`config.mk`:
```
export PLATFORM = asap7
export DESIGN_NAME = noise_sequencer_flat
export DESIGN_NICKNAME = d
export VERILOG_FILES = /design/src/rtl/sound_pkg.sv /design/src/rtl/noise_sequencer_if.sv /design/src/rtl/envelope_unit.sv /design/src/rtl/noise_sequencer.sv /design/src/flat_wrapper.sv
export SDC_FILE = /design/constraint.sdc
export NUM_CORES = 1
export LEC_CHECK = 0
export BUFFER_PORTS_ARGS = -buffer_cell BUFx2_ASAP7_75t_R
export CAP_MARGIN = 10
export CORE_MARGIN = 1.2
export CORE_UTILIZATION = 32
export CORNER = TC
export DETAILED_ROUTE_END_ITERATION = 8
export PLACE_DENSITY_LB_ADDON = 0.12
export SLEW_MARGIN = 5
export SYNTH_ARGS = -nofsm -noshare
export SYNTH_HDL_FRONTEND = slang
export SYNTH_SLANG_ARGS = --single-unit
```
`constraint.sdc`:
```
# times in ps, capacitances in fF
create_clock -name clk -period 422 [get_ports clk]
set_input_delay 42.2 -clock clk [delete_from_list [all_inputs] [get_ports clk]]
set_output_delay 42.2 -clock clk [all_outputs]
set_load 1 [all_outputs]
```
`src/rtl/sound_pkg.sv`:
```
// Shared constants for the noise channel control path: register offsets, frame timing, volume limits.
// Latency: none (constants only).
// Backpressure: none (constants only).
package sound_pkg;

    // Register offsets on the 2-bit write address
    localparam logic [1:0] NR41 = 2'd0;
    localparam logic [1:0] NR42 = 2'd1;
    localparam logic [1:0] NR43 = 2'd2;
    localparam logic [1:0] NR44 = 2'd3;

    // 4194304 Hz system clock divided down to the 512 Hz frame sequencer
    localparam int CLK_DIV_DEFAULT = 8192;

    // Bit s set means frame step s clocks the length counter (steps 0, 2, 4, 6)
    localparam logic [7:0] LEN_STEPS = 8'b0101_0101;

    // Frame step that clocks the volume envelope
    localparam logic [2:0] ENV_STEP = 3'd7;

    // Envelope volume saturates at these limits
    localparam logic [3:0] VOL_MIN = 4'd0;
    localparam logic [3:0] VOL_MAX = 4'd15;

    // Envelope timer reload value; a period of 0 loads 8 on trigger
    function automatic logic [3:0] envReload(input logic [2:0] period);
        return (period == 3'd0) ? 4'd8 : {1'b0, period};
    endfunction

endpackage

```
`src/rtl/noise_sequencer_if.sv`:
```
// CPU-facing byte write port into the noise channel register file.
// Latency: none (wires only).
// Backpressure: none; every strobed write is accepted.
interface noise_sequencer_if;

    logic       wr_en;
    logic [1:0] wr_addr;
    logic [7:0] wr_data;

    modport master (output wr_en, output wr_addr, output wr_data);
    modport slave  (input  wr_en, input  wr_addr, input  wr_data);

endinterface

```
`src/rtl/envelope_unit.sv`:
```
// Volume envelope: loads start volume on trigger, steps it up/down on envelope ticks, saturating.
// Latency: trigger or envelope tick -> volume, 1 cycle.
// Backpressure: none; every trigger and tick is consumed on the cycle it arrives.
module envelope_unit
    import sound_pkg::*;
(
    input  logic       clk,
    input  logic       reset,
    input  logic       trigger,
    input  logic       step7Tick,
    input  logic [3:0] startVol,
    input  logic       envAdd,
    input  logic [2:0] envPeriod,
    output logic [3:0] volume
);

    logic [3:0] envTimer;
    logic       envActive;
    logic       envStep;
    logic       atLimit;

    // An envelope tick only counts when a period is programmed and the envelope is still running
    assign envStep = step7Tick && (envPeriod != 3'd0) && envActive;

    // Volume cannot move further in the programmed direction
    assign atLimit = envAdd ? (volume == VOL_MAX) : (volume == VOL_MIN);

    // Trigger reload takes priority over an envelope step landing on the same edge
    always_ff @(posedge clk) begin
        if (reset) begin
            volume    <= 4'd0;
            envTimer  <= 4'd0;
            envActive <= 1'b0;
        end else if (trigger) begin
            volume    <= startVol;
            envTimer  <= envReload(envPeriod);
            envActive <= 1'b1;
        end else if (envStep) begin
            if (envTimer > 4'd1) begin
                envTimer <= envTimer - 4'd1;
            end else begin
                envTimer <= {1'b0, envPeriod};
                if (atLimit) begin
                    envActive <= 1'b0;
                end else if (envAdd) begin
                    volume <= volume + 4'd1;
                end else begin
                    volume <= volume - 4'd1;
                end
            end
        end
    end

endmodule

```
`src/rtl/noise_sequencer.sv`:
```
// Noise channel control: NR41-NR44 register file, 512 Hz frame sequencer, length strobe, envelope.
// Latency: write -> field/trigger/volume 1 cycle; frame tick -> len_clk 1 cycle.
// Backpressure: none; writes are accepted every cycle, ticks never stall.
module noise_sequencer
    import sound_pkg::*;
#(
    parameter int CLK_DIV = CLK_DIV_DEFAULT,
    parameter int DIV_W   = 13
) (
    input  logic               clk,
    input  logic               reset,
    noise_sequencer_if.slave   wrBus,
    output logic [5:0]         len_load,
    output logic [3:0]         start_vol,
    output logic               env_add,
    output logic [2:0]         env_period,
    output logic [3:0]         clk_shift,
    output logic               width_mode,
    output logic [2:0]         divisor,
    output logic               len_enable,
    output logic               trigger,
    output logic               len_clk,
    output logic [3:0]         volume,
    output logic [2:0]         frame_step
);

    logic [DIV_W-1:0] divCnt;
    logic             tick;
    logic             wrNr41;
    logic             wrNr42;
    logic             wrNr43;
    logic             wrNr44;
    logic             trigEvt;
    logic             step7Tick;

    // Tick on the last count of each divider period
    assign tick = (divCnt == DIV_W'(CLK_DIV - 1));

    // Register write decode; a trigger is an NR44 write with bit 7 set
    always_comb begin
        wrNr41  = wrBus.wr_en && (wrBus.wr_addr == NR41);
        wrNr42  = wrBus.wr_en && (wrBus.wr_addr == NR42);
        wrNr43  = wrBus.wr_en && (wrBus.wr_addr == NR43);
        wrNr44  = wrBus.wr_en && (wrBus.wr_addr == NR44);
        trigEvt = wrNr44 && wrBus.wr_data[7];
    end

    // Free-running divider from system clock down to the frame-sequencer rate
    always_ff @(posedge clk) begin
        if (reset) begin
            divCnt <= '0;
        end else if (tick) begin
            divCnt <= '0;
        end else begin
            divCnt <= divCnt + DIV_W'(1);
        end
    end

    // Execute the pending frame step on each tick; even steps strobe the length counter next cycle
    always_ff @(posedge clk) begin
        if (reset) begin
            frame_step <= 3'd0;
            len_clk    <= 1'b0;
        end else begin
            len_clk <= tick && LEN_STEPS[frame_step];
            if (tick) begin
                frame_step <= frame_step + 3'd1;
            end
        end
    end

    // Register file; unused bits of NR41/NR44 and the NR44 trigger bit are not stored
    always_ff @(posedge clk) begin
        if (reset) begin
            len_load   <= 6'd0;
            start_vol  <= 4'd0;
            env_add    <= 1'b0;
            env_period <= 3'd0;
            clk_shift  <= 4'd0;
            width_mode <= 1'b0;
            divisor    <= 3'd0;
            len_enable <= 1'b0;
        end else begin
            if (wrNr41) begin
                len_load <= wrBus.wr_data[5:0];
            end
            if (wrNr42) begin
                start_vol  <= wrBus.wr_data[7:4];
                env_add    <= wrBus.wr_data[3];
                env_period <= wrBus.wr_data[2:0];
            end
            if (wrNr43) begin
                clk_shift  <= wrBus.wr_data[7:4];
                width_mode <= wrBus.wr_data[3];
                divisor    <= wrBus.wr_data[2:0];
            end
            if (wrNr44) begin
                len_enable <= wrBus.wr_data[6];
            end
        end
    end

    // One-cycle trigger pulse following each triggering NR44 write
    always_ff @(posedge clk) begin
        if (reset) begin
            trigger <= 1'b0;
        end else begin
            trigger <= trigEvt;
        end
    end

    // Envelope is clocked by the tick that executes the envelope step
    assign step7Tick = tick && (frame_step == ENV_STEP);

    envelope_unit u_envelope (
        .clk       (clk),
        .reset     (reset),
        .trigger   (trigEvt),
        .step7Tick (step7Tick),
        .startVol  (start_vol),
        .envAdd    (env_add),
        .envPeriod (env_period),
        .volume    (volume)
    );

endmodule

```
`src/flat_wrapper.sv`:
```
// flat-port wrapper written by rule: the top's interface ports become plain ports
module noise_sequencer_flat import sound_pkg::*;
#(
    parameter int CLK_DIV = CLK_DIV_DEFAULT,
    parameter int DIV_W   = 13
)
  (clk, reset, len_load, start_vol, env_add, env_period, clk_shift, width_mode, divisor, len_enable, trigger, len_clk, volume, frame_step, wrBus_wr_en, wrBus_wr_addr, wrBus_wr_data);
  noise_sequencer_if wrBus_i ();
  input  logic clk;
  input  logic reset;
  output logic [5:0] len_load;
  output logic [3:0] start_vol;
  output logic env_add;
  output logic [2:0] env_period;
  output logic [3:0] clk_shift;
  output logic width_mode;
  output logic [2:0] divisor;
  output logic len_enable;
  output logic trigger;
  output logic len_clk;
  output logic [3:0] volume;
  output logic [2:0] frame_step;
  input wire logic [$bits(wrBus_i.wr_en)-1:0] wrBus_wr_en;
  input wire logic [$bits(wrBus_i.wr_addr)-1:0] wrBus_wr_addr;
  input wire logic [$bits(wrBus_i.wr_data)-1:0] wrBus_wr_data;
  assign wrBus_i.wr_en = wrBus_wr_en;
  assign wrBus_i.wr_addr = wrBus_wr_addr;
  assign wrBus_i.wr_data = wrBus_wr_data;
  noise_sequencer #(.CLK_DIV(CLK_DIV), .DIV_W(DIV_W)) u_core (.clk(clk), .reset(reset), .wrBus(wrBus_i), .len_load(len_load), .start_vol(start_vol), .env_add(env_add), .env_period(env_period), .clk_shift(clk_shift), .width_mode(width_mode), .divisor(divisor), .len_enable(len_enable), .trigger(trigger), .len_clk(len_clk), .volume(volume), .frame_step(frame_step));
endmodule
```
Word level (Yosys, flattened, before mapping):

Memories as Yosys holds them, arrays and structs flattened. A register that Yosys moved wholly into a read port is not among the register bits.
Index checks and enable logic that the tools add are counted.

* word-level logic and storage cells: 66
* input port bits: 13
* bits in writable memories: 0
* register bits after elaboration: 50
* memory bits (read-only): 8
* output and inout port bits: 32
* memories: 1
* latch bits: 0

Memories
* (name not given): depth 8, bits a word 1, rd ports 1, clocked after memory_dff 1, write ports 0, line noise_sequencer.sv:65 `len_clk <= tick && LEN_STEPS[frame_step];`

* bitwise operators: 0
* reduce and logical (&&, ||, !) cells: 18
* mux-type cells: 17
* shift operators: 0
* multipliers: 0
* $add $sub $neg: 5
* $lt $le $gt $ge: 2
* divide/modulo/power cells: 0
* equality and inequality tests: 8

Operators with widths (count)
* two-way mux 4 bit: 9
* adder 13 x 1 -> 13 bit, second input constant: 1
* equality test 13 bit, second input constant: 1
* logical AND 1 bit: 9
* subtractor 4 x 1 -> 4 bit, second input constant: 2
* two-way mux 1 bit: 6
* two-way mux 3 bit: 2
* AND reduction 3 bit: 2
* adder 4 x 1 -> 4 bit, second input constant: 1
* equality test 2 bit, second input constant: 2
* equality test 4 bit, second input constant: 1
* greater-than comparator 4 x 1 -> 1 bit, second input constant: 1
* logical NOT 4 bit: 1
* less-than comparator 3 x 4 -> 1 bit, second input constant: 1
* inequality test 2 x 1 -> 1 bit, second input constant: 2
* nonzero test 2 bit: 2
* adder 3 x 1 -> 3 bit, second input constant: 1
* equality test 3 bit, second input constant: 1
* logical NOT 3 bit: 1
* nonzero test 3 bit: 1
* equality test 2 x 1 -> 1 bit, second input constant: 1
* logical NOT 2 bit: 1
* OR reduction 2 bit: 1

Depth between registers and ports, before layout:

Gate-level depths: netlist of the first run.

* word-level depth: 6
* depth in mapped cells: 7
* gate-level depth less buffers: 6

By module:

Synthesis of the first run repeated with hierarchy kept, for this count alone.

* cells, all modules: 263
* area, all modules: 34.671 µm²

Modules (own cells, without submodules)
* noise_sequencer: seq. area each 12.247 µm², area an instance 24.917 µm², times used 1, cells each 185
* envelope_unit: seq. area each 2.624 µm², area an instance 9.754 µm², times used 1, cells each 78

Least setup slack after synthesis of the first run:

No wires, ideal clock.

* kind: register -> register
* start point: reg u_core.divCnt[0]
* end point: reg u_core.u_envelope.volume[0]
* path slack: 119.1 ps
* buffers on the path: 1
* required time: 415.2 ps
* period minus slack after synthesis: 302.9 ps
* arrival: 296.1 ps
* cell stages (with the launch flop): 7
* library setup time: 6.8 ps
* cell sequence: DFFHQNx1 > OR5x2 > OR4x1 > BUFx6f > OR5x1 > OA211x2 > OA211x2

* cells in the longest elaborated chain, start to end: 6

RTL lines
* start: declaration: line noise_sequencer.sv:27 `logic [DIV_W-1:0] divCnt;`
* start signal: assignment: line noise_sequencer.sv:55 `divCnt <= divCnt + DIV_W'(1);`
* equality test 13 bit: line noise_sequencer.sv:37 `assign tick = (divCnt == DIV_W'(CLK_DIV - 1));`
* logical AND 1 bit: line noise_sequencer.sv:113 `assign step7Tick = tick && (frame_step == ENV_STEP);`
* logical AND 1 bit (2 in a row): line envelope_unit.sv:23 `assign envStep = step7Tick && (envPeriod != 3'd0) && envActive;`
* nonzero test 2 bit (no source line)
* AND reduction 3 bit (no source line)
* end signal: assignment: line envelope_unit.sv:35 `volume <= startVol;`
* end signal: assignment: line envelope_unit.sv:46 `volume <= volume + 4'd1;`
* end signal: assignment: line envelope_unit.sv:48 `volume <= volume - 4'd1;`
* end: declaration: line envelope_unit.sv:14 `output logic [3:0] volume`

No other way between the ends.
A chain may end at the register's enable or synchronous reset.

Worst setup path after layout of the first run:

Same ends and word-level chain as after synthesis.

==> qor.yml, run 1 <==
place.port_buffers: 44
post_cts_hold_buffer_count: 0
register_area_share_after_synthesis: 0.427
synth_top_area_cell: "DFFHQNx1_ASAP7_75t_R"
hold_class: "input pin to register"
cp_peak_stage_delay_ps: 76
placed_cell_area_um2: 39.3
max-vdd-ir-drop_mv: 2.50
final_hold_viol_count: 0
detailroute.via_count: 2289
tritoncts: "done"
avgViaCountPerCell: 6.01
mean_instance_size_in_the_synthesized_netlist_um2: 0.131
crit_chain: "OR5x2 > OR4x1 > OR5x1 > OA211x2 > OA211x2"
drive_above_1_share: 0.351
drv.max_cap_violation_count: 0
grt_util_all_layers: 0.0472
die_span_x_um: 12.8
clk_transition_reported_paths_ps: 45
synth_ff_type: "DFFHQNx1_ASAP7_75t_R"
cp_top_family: "simple AND/OR/NAND/NOR gates"
m3_wirelength_um: 282
final_weighted_congestion_in_routability_driven_placement: 0.532
drtIter0Drc: 69
power_per_cell_area_mw_per_mm2: 6480
worst_skew_pair.late_latency_ps: 56
cp_num_buf_inv: 0
overflow: 0
first_pass_iters: 3
n_fill_cell: 554
place.detailed.hpwl_um: 478
cts_inserted_buffers: 5
cts.path.max_buffers: 2
post-layout-total-power_mw: 0.259
timing.setup.critical_path_class: "register to register"
initial_core_utilization: 0.327
area.growth.synth_to_final_pct: 14.9
cp_slowest_cell: "DFFHQNx1_ASAP7_75t_R"
grt_pass1_vias: 2216
critPathArrivalTime_ps: 384
maxSlewViolCount: 0
setup_viol: 0
largest_net_degree_at_the_start_of_global_routing: 27
die_ar_um2: 165
postSynthRegisterBits: 51
mostFrequentLayoutCells: "DFFHQNx1_ASAP7_75t_R (51), BUFx2_ASAP7_75t_R (51), INVx1_ASAP7_75t_R (40)"
non_filler_instance_count_after_layout: 381
cp_common_cell: "OA211x2_ASAP7_75t_R"
fin_crit_sh: 0.780
die-height_um: 12.8
outcome: "completed"
cts_setup_buffers: 0
synth_warnings: 1
critPathLaunchType: "register"
synthCells: 266
crit_path_end_kind: "register"
numClockSinks: 51
design.final.nets: 318
synthDistinctLibCells: 33
timing_worst_slew_pin_value_ps: 134
first_pass_grt_wire_length_mm: 1.03
clock.fmax_ghz: 3.04
area.sequential_um2: 14.9
htreeDepth: 2
static_leakage_nw: 35.3
root_buffer: "BUFx2_ASAP7_75t_R"
finalSetupTns_ps: 0
post_synth_instance_area_um2: 34.8
postLayoutCellArea_um2: 40.0
antennaDiodeCount: 0
core_um2: 106
rsz0062_at_grt: "no"
multi_input_comb_area_um2: 17.1
period_needed_ps: 329
slew_headroom: 0.582
m4RoutedLength_um: 48
ant_nets: 0
post_cts.resized_instances: 0
m2Wirelength_um: 292
cp.required_ps: 477
post_synth_main_area_contributors: "DFFHQNx1_ASAP7_75t_R (43%), OA211x2_ASAP7_75t_R (9.0%), NAND2x1_ASAP7_75t_R (8.5%)"
synthDominantCellAreaShare: 0.427
syn_nets: 280
ios: 45
drc: 0
layout.core_utilization: 0.376
critical_path.max_fanout: 8
detail_route.wirelength_um: 633
synth-async-reset-ratio: 0
drt-wirelength-per-cell_um: 1.66
std_cell_rows: 38
clock-skew-final_ps: 6.41
place_inst: 373
==> synthesized netlist by cell type (all sizes together) (4+ instances only) <==
cell	instances
NAND2	34
AND3	13
NOR2	8
INV	40
OR5	5
OR2	5
AOI21	4
AND2	6
OAI21	9
OR4	4
AND4	4
OR3	12
BUF	14
AO21	7
XOR2	6
OA211	27
DFFHQN	51
==> state kept, by name (all words and copies together), names as in the netlist, named ones only <==
register	cells
u_core.len_enable	1
u_core.start_vol	4
u_core.divCnt	13
u_core.u_envelope.envActive	1
u_core.width_mode	1
u_core.env_add	1
u_core.len_clk	1
u_core.trigger	1
u_core.env_period	3
u_core.len_load	6
u_core.u_envelope.volume	4
u_core.clk_shift	4
u_core.u_envelope.envTimer	4
u_core.frame_step	3
u_core.divisor	3
==> power breakdown <==
part	switching [mW]	leakage, nW	internal (mW)
Combinational	0.0172	23.2	0.0187
Clock	0.0434	0.784	0.0267
Sequential	0.00494	11.3	0.148
==> path summary, 6_finish.rpt <==
kind                                                    end  slack [ps]             start  cells after the start
worst max-delay path            u_core.u_envelope.volume[0]          93  u_core.divCnt[0]                      5
worst min-delay path            u_core.u_envelope.volume[2]           8             reset                      2
worst max register to register  u_core.u_envelope.volume[0]          93  u_core.divCnt[0]                      5
worst min register to register               u_core.len_clk          53          register                      2
==> layout make-up <==
class                      count  area share
multi-input combinational    161       0.427
tap                           76      0.0554
clock buffer                   8      0.0179
sequential                    51       0.372
inverter                      40      0.0437
timing repair buffer          45      0.0838
==> routing by layer <==
metal	global-route usage	share of wire
M2	0.112	0.46
M3	0.0884	0.45
M4	0.0218	0.076
M5	0.00848	0.014
M6	0	0
M7	0	0
==> logic make-up after synthesis <==
| kind of cell | synth area share |
|---|---|
| AND/OR/NAND/NOR | 0.246 |
| flip-flops | 0.427 |
| buffers and inverters | 0.0817 |
| XOR/XNOR | 0.0419 |
| adder cells (fa/ha/maj) | 0.00587 |
| AO/OA/AOI/OAI | 0.197 |
==> metrics by stage <==
stage / hold slack (ps) / worst slack, ps
final: 7.82 / 92.9
after global routing: 6.86 / 81.8
after CTS: 7.59 / 92.1
after detailed placement: 56.0 / 100
after global placement: 55.2 / 103
after floorplan: 54.4 / 119
Power figures use the tool's default switching activity.
==> inputs of run 2 (changes only) <==
==> constraint.sdc (replaced) <==
# times in ps, capacitances in fF
create_clock -name clk -period 325 [get_ports clk]
set_input_delay 32.5 -clock clk [delete_from_list [all_inputs] [get_ports clk]]
set_output_delay 32.5 -clock clk [all_outputs]
set_load 1 [all_outputs]
==> qor.yml, run 2 (synthesis results as in run 1) <==
grt_pass1_vias: 2348
ant_nets: 0
crit-reg2reg-launch: "u_core.divCnt[2]"
clk_transition_reported_paths_ps: 51
hold_path_end: "u_core.start_vol[3]"
setup_viol: 0
ios: 45
antennaDiodeCount: 0
drc: 0
clock.fmax_ghz: 3.26
min_path_cells: 2
overflow: 0
numClockSinks: 51
switching_power_as_a_share_of_total_power: 0.260
power_frac_clock: 0.300
die-height_um: 12.8
cts_setup_buffers: 0
crit_path_end_kind: "register"
crit_chain: "OR5x2 > OR4x1 > OR4x1 > AO221x1 > OAI21x1"
maxSlewViolCount: 0
die_ar_um2: 165
hold_path_startpoint: "wrBus_wr_data[7]"
final_weighted_congestion_in_routability_driven_placement: 0.540
drtIter0Drc: 28
critPathArrivalTime_ps: 349
max-vdd-ir-drop_mv: 2.08
cp_common_cell: "OR4x1_ASAP7_75t_R"
total_switching_power_mw: 0.0923
critPathLaunchType: "register"
cp_top_family: "simple AND/OR/NAND/NOR gates"
final_hold_viol_count: 0
post_cts.resized_instances: 0
initial_core_utilization: 0.327
cellInternalPower_mw: 0.263
grt_util_all_layers: 0.0500
detailroute.via_count: 2366
largest_registers: "u_core.divCnt (13), u_core.len_load (6)"
static_leakage_nw: 37.4
drv.max_cap_violation_count: 0
timing_worst_slew_pin_value_ps: 132
cts.path.max_buffers: 2
detail_route.wirelength_um: 647
largest_net_degree_at_the_start_of_global_routing: 26
drive_above_1_share: 0.383
critical_path.max_fanout: 6
placed_cell_area_um2: 39.9
cp.required_ps: 368
root_buffer: "BUFx2_ASAP7_75t_R"
postLayoutCellArea_um2: 41.4
first_pass_iters: 3
htreeDepth: 2
outcome: "completed"
final_common_cell: "BUFx2_ASAP7_75t_R"
place.port_buffers: 44
design.final.nets: 334
finalSetupTns_ps: 0
cp_num_buf_inv: 0
dpl_worst_slack_ps: 26.8
cp_slowest_cell: "DFFHQNx1_ASAP7_75t_R"
mostFrequentLayoutCells: "BUFx2_ASAP7_75t_R (57), DFFHQNx1_ASAP7_75t_R (51), INVx1_ASAP7_75t_R (40)"
area.growth.synth_to_final_pct: 18.9
slew_headroom: 0.586
pwr-share-seq: 0.557
cp_peak_stage_delay_ps: 69
setup_slack_reg_to_reg_ps: 19
std_cell_rows: 38
timing.setup.critical_path_class: "register to register"
drt-wirelength-per-cell_um: 1.63
clock-skew-final_ps: 7.43
postLayoutSetupSlackWorst_ps: 18.7
worst_skew_pair.late_latency_ps: 60
tritoncts: "done"
largest_register_ffs: 13
combPwrFrac: 0.143
layout.core_utilization: 0.389
cts_inserted_buffers: 5
place.detailed.hpwl_um: 486
largest_register: "u_core.divCnt"
core_um2: 106
reg2reg_depth: 5
avgViaCountPerCell: 5.96
power_per_cell_area_mw_per_mm2: 8580
capture_instance_of_the_worst_register_to_register_path: "u_core.u_envelope.volume[2]"
rsz0062_at_grt: "no"
hold_class: "input pin to register"
fin_crit_sh: 0.942
period_needed_ps: 306
die_span_x_um: 12.8
n_fill_cell: 551
first_pass_grt_wire_length_mm: 1.09
-- run 2: cell count changes in the layout (fill, tap and decap cells not counted), sizes merged --
cell,change
INV,+1
BUF,+15
-- run 2: worst max-delay path by stage --
stage                           startpoint                           to  cells past startpoint
final                     u_core.divCnt[2]  u_core.u_envelope.volume[2]                      5
after global placement    u_core.divCnt[2]         u_core.frame_step[0]                      5
after detailed placement  u_core.divCnt[2]         u_core.frame_step[0]                      5
after floorplan           u_core.divCnt[0]  u_core.u_envelope.volume[0]                      6
after CTS                 u_core.divCnt[2]  u_core.u_envelope.volume[2]                      5
after global routing      u_core.divCnt[2]  u_core.u_envelope.volume[2]                      5
-- run 2: cell type report --
| cell class | count | area [um^2] | share of cell area |
|---|---|---|---|
| sequential | 51 | 14.9 | 0.359 |
| clock inverter | 1 | 0.117 | 0.00282 |
| multi-input combinational | 161 | 17.1 | 0.413 |
| tap | 76 | 2.22 | 0.0535 |
| clock buffer | 7 | 0.773 | 0.0187 |
| inverter | 40 | 1.75 | 0.0423 |
| timing repair buffer | 61 | 4.58 | 0.111 |
-- run 2: timing repair --
item,in CTS,in global routing
endpoints found under the hold margin,23,0
hold buffers,8,0
endpoints found under the setup margin,0,0
-- run 2: power by group through the flow --
stage          logic, mW  registers, mW  clock network (mW)
2_1_floorplan     0.0360          0.206                   0
3_5_place_dp      0.0494          0.206                   0
6_report          0.0507          0.198               0.107
3_3_place_gp      0.0496          0.206                   0
5_1_grt           0.0541          0.198               0.113
4_1_cts           0.0513          0.198               0.109
-- run 2: layer usage --
layer | track usage | routed length [um]
M2 | 0.115 | 293
M3 | 0.0923 | 285
M4 | 0.0232 | 49
M5 | 0.0142 | 18
M6 | 0 | 0
M7 | 0 | 0
-- run 2: through the flow --
| stage | hold slack [ps] | std cells | power, mW |
|---|---|---|---|
| 2_1_floorplan | 51.9 | 266 | 0.242 |
| 3_3_place_gp | 55.2 | 381 | 0.256 |
| 3_5_place_dp | 55.8 | 381 | 0.256 |
| 4_1_cts | 4.30 | 397 | 0.358 |
| 5_1_grt | 3.54 | 397 | 0.366 |
| 6_report | 7.55 | 397 | 0.355 |
==> inputs of run 3 (changes only) <==
--- a/config.mk
+++ b/config.mk
@@ -10,6 +10,7 @@
 export CORE_MARGIN = 1.2
 export CORE_UTILIZATION = 32
 export CORNER = TC
+export CTS_BUF_LIST = BUFx16f_ASAP7_75t_R
 export DETAILED_ROUTE_END_ITERATION = 8
 export PLACE_DENSITY_LB_ADDON = 0.12
 export SLEW_MARGIN = 5
==> qor.yml, run 3 (synthesis results as in run 1) <==
die-height_um: 12.8
slew_headroom: 0.584
die_ar_um2: 165
crit-reg2reg-launch: "u_core.divCnt[2]"
place.detailed.hpwl_um: 486
tritoncts: "done"
root_buffer: "BUFx16f_ASAP7_75t_R"
static_leakage_nw: 38.6
maxSlewViolCount: 0
design.final.nets: 326
power_per_cell_area_mw_per_mm2: 10400
critPathArrivalTime_ps: 336
place.port_buffers: 44
final_hold_viol_count: 0
largest_net_degree_at_the_start_of_global_routing: 26
area.growth.synth_to_final_pct: 20.0
setup_slack_reg_to_reg_ps: 24
clock.fmax_ghz: 3.33
detail_route.wirelength_um: 648
numClockSinks: 51
outcome: "completed"
critical_path.max_fanout: 6
timing.setup.critical_path_class: "register to register"
non_filler_instance_count_after_layout: 389
critPathLaunchType: "register"
finalSetupTns_ps: 0
layout.core_utilization: 0.393
htreeDepth: 2
period_needed_ps: 301
max-vdd-ir-drop_mv: 4.55
rsz0062_at_grt: "no"
capture_instance_of_the_worst_register_to_register_path: "u_core.u_envelope.volume[0]"
first_pass_grt_wire_length_mm: 1.08
clk_transition_reported_paths_ps: 12
worst_skew_pair.late_latency_ps: 41
largest_registers: "u_core.divCnt (13), u_core.len_load (6)"
largest_register_ffs: 13
largest_register: "u_core.divCnt"
initial_core_utilization: 0.327
post_cts.resized_instances: 0
n_fill_cell: 547
hold_class: "input pin to register"
drv.max_cap_violation_count: 0
hold_path_startpoint: "reset"
min_path_cells: 2
cts_setup_buffers: 0
timing_worst_slew_pin_value_ps: 133
detailroute.via_count: 2368
die_span_x_um: 12.8
first_pass_iters: 4
total_switching_power_mw: 0.103
grt_pass1_vias: 2316
power_frac_clock: 0.424
core_um2: 106
post_cts_hold_buffer_count: 0
combPwrFrac: 0.113
setup_viol: 0
ios: 45
std_cell_rows: 38
drtIter0Drc: 31
clock-skew-final_ps: 2.51
antennaDiodeCount: 0
drc: 0
hold_path_end: "u_core.u_envelope.volume[2]"
ant_nets: 0
mostFrequentLayoutCells: "DFFHQNx1_ASAP7_75t_R (51), BUFx2_ASAP7_75t_R (44), INVx1_ASAP7_75t_R (40)"
crit_path_end_kind: "register"
grt_util_all_layers: 0.0498
cellInternalPower_mw: 0.332
post-layout-total-power_mw: 0.435
overflow: 0
cts.path.max_buffers: 2
drive_above_1_share: 0.367
avgViaCountPerCell: 6.09
pwr-share-seq: 0.463
drt-wirelength-per-cell_um: 1.67
cp.required_ps: 360
final_weighted_congestion_in_routability_driven_placement: 0.540
switching_power_as_a_share_of_total_power: 0.237
place_inst: 381
final_common_cell: "DFFHQNx1_ASAP7_75t_R"
fin_crit_sh: 0.925
cts_inserted_buffers: 5
reg2reg_depth: 5
==> run 3: cell count changes in the layout (fill, tap and decap cells not counted) <==
cell	before	now
BUFx16f_ASAP7_75t_R	0	5
INVx2_ASAP7_75t_R	0	2
BUFx2_ASAP7_75t_R	57	44
BUFx10_ASAP7_75t_R	2	0
==> run 3: power groups by stage <==
stage | registers, mW | logic (mW) | clock network, mW
6_report | 0.201 | 0.0490 | 0.184
5_1_grt | 0.202 | 0.0524 | 0.192
4_1_cts | 0.202 | 0.0497 | 0.187
3_5_place_dp | 0.206 | 0.0494 | 0
3_3_place_gp | 0.206 | 0.0496 | 0
2_1_floorplan | 0.206 | 0.0360 | 0
==> run 3: worst max path at each step <==
stage	from	end	depth (start not counted)	slack (ps)
floorplan	u_core.divCnt[0]	u_core.u_envelope.volume[0]	6	22
global placement	u_core.divCnt[2]	u_core.frame_step[0]	5	29
detailed placement	u_core.divCnt[2]	u_core.frame_step[0]	5	27
CTS	u_core.divCnt[2]	u_core.u_envelope.volume[0]	5	25
global route	u_core.divCnt[2]	register	5	17
finish	u_core.divCnt[2]	u_core.u_envelope.volume[0]	5	24
==> run 3: layout make-up <==
class	count	area [um^2]	share of cell area
Clock buffer	5	1.60	0.0384
Clock inverter	3	0.233	0.00559
Inverter	40	1.75	0.0419
Multi-Input combinational cell	161	17.1	0.409
Sequential cell	51	14.9	0.356
Tap cell	76	2.22	0.0531
Timing Repair Buffer	53	3.99	0.0957
==> run 3: layer usage <==
metal	GRT usage	routed length, um
M2	0.115	291
M3	0.0912	285
M4	0.0247	53
M6	0	0
M7	0	0
M5	0.0135	17
==> run 3: per-stage QoR <==
step | hold WS [ps] | cell area (um^2) | setup WS (ps)
after floorplan | 51.9 | 34.8 | 22.1
after global placement | 55.2 | 39.9 | 28.5
after detailed placement | 55.8 | 39.9 | 26.8
after CTS | 21.5 | 41.8 | 24.5
after global routing | 23.8 | 41.8 | 17.1
final | 22.1 | 41.8 | 24.4
==> run 3: worst max-delay path: stages, from the launching register on <==
cell and delay (ps):
DFFHQNx1_ASAP7_75t_R 59, OR5x2_ASAP7_75t_R 69, OR4x1_ASAP7_75t_R 53, OR5x1_ASAP7_75t_R 45, OA211x2_ASAP7_75t_R 36, OA211x2_ASAP7_75t_R 31
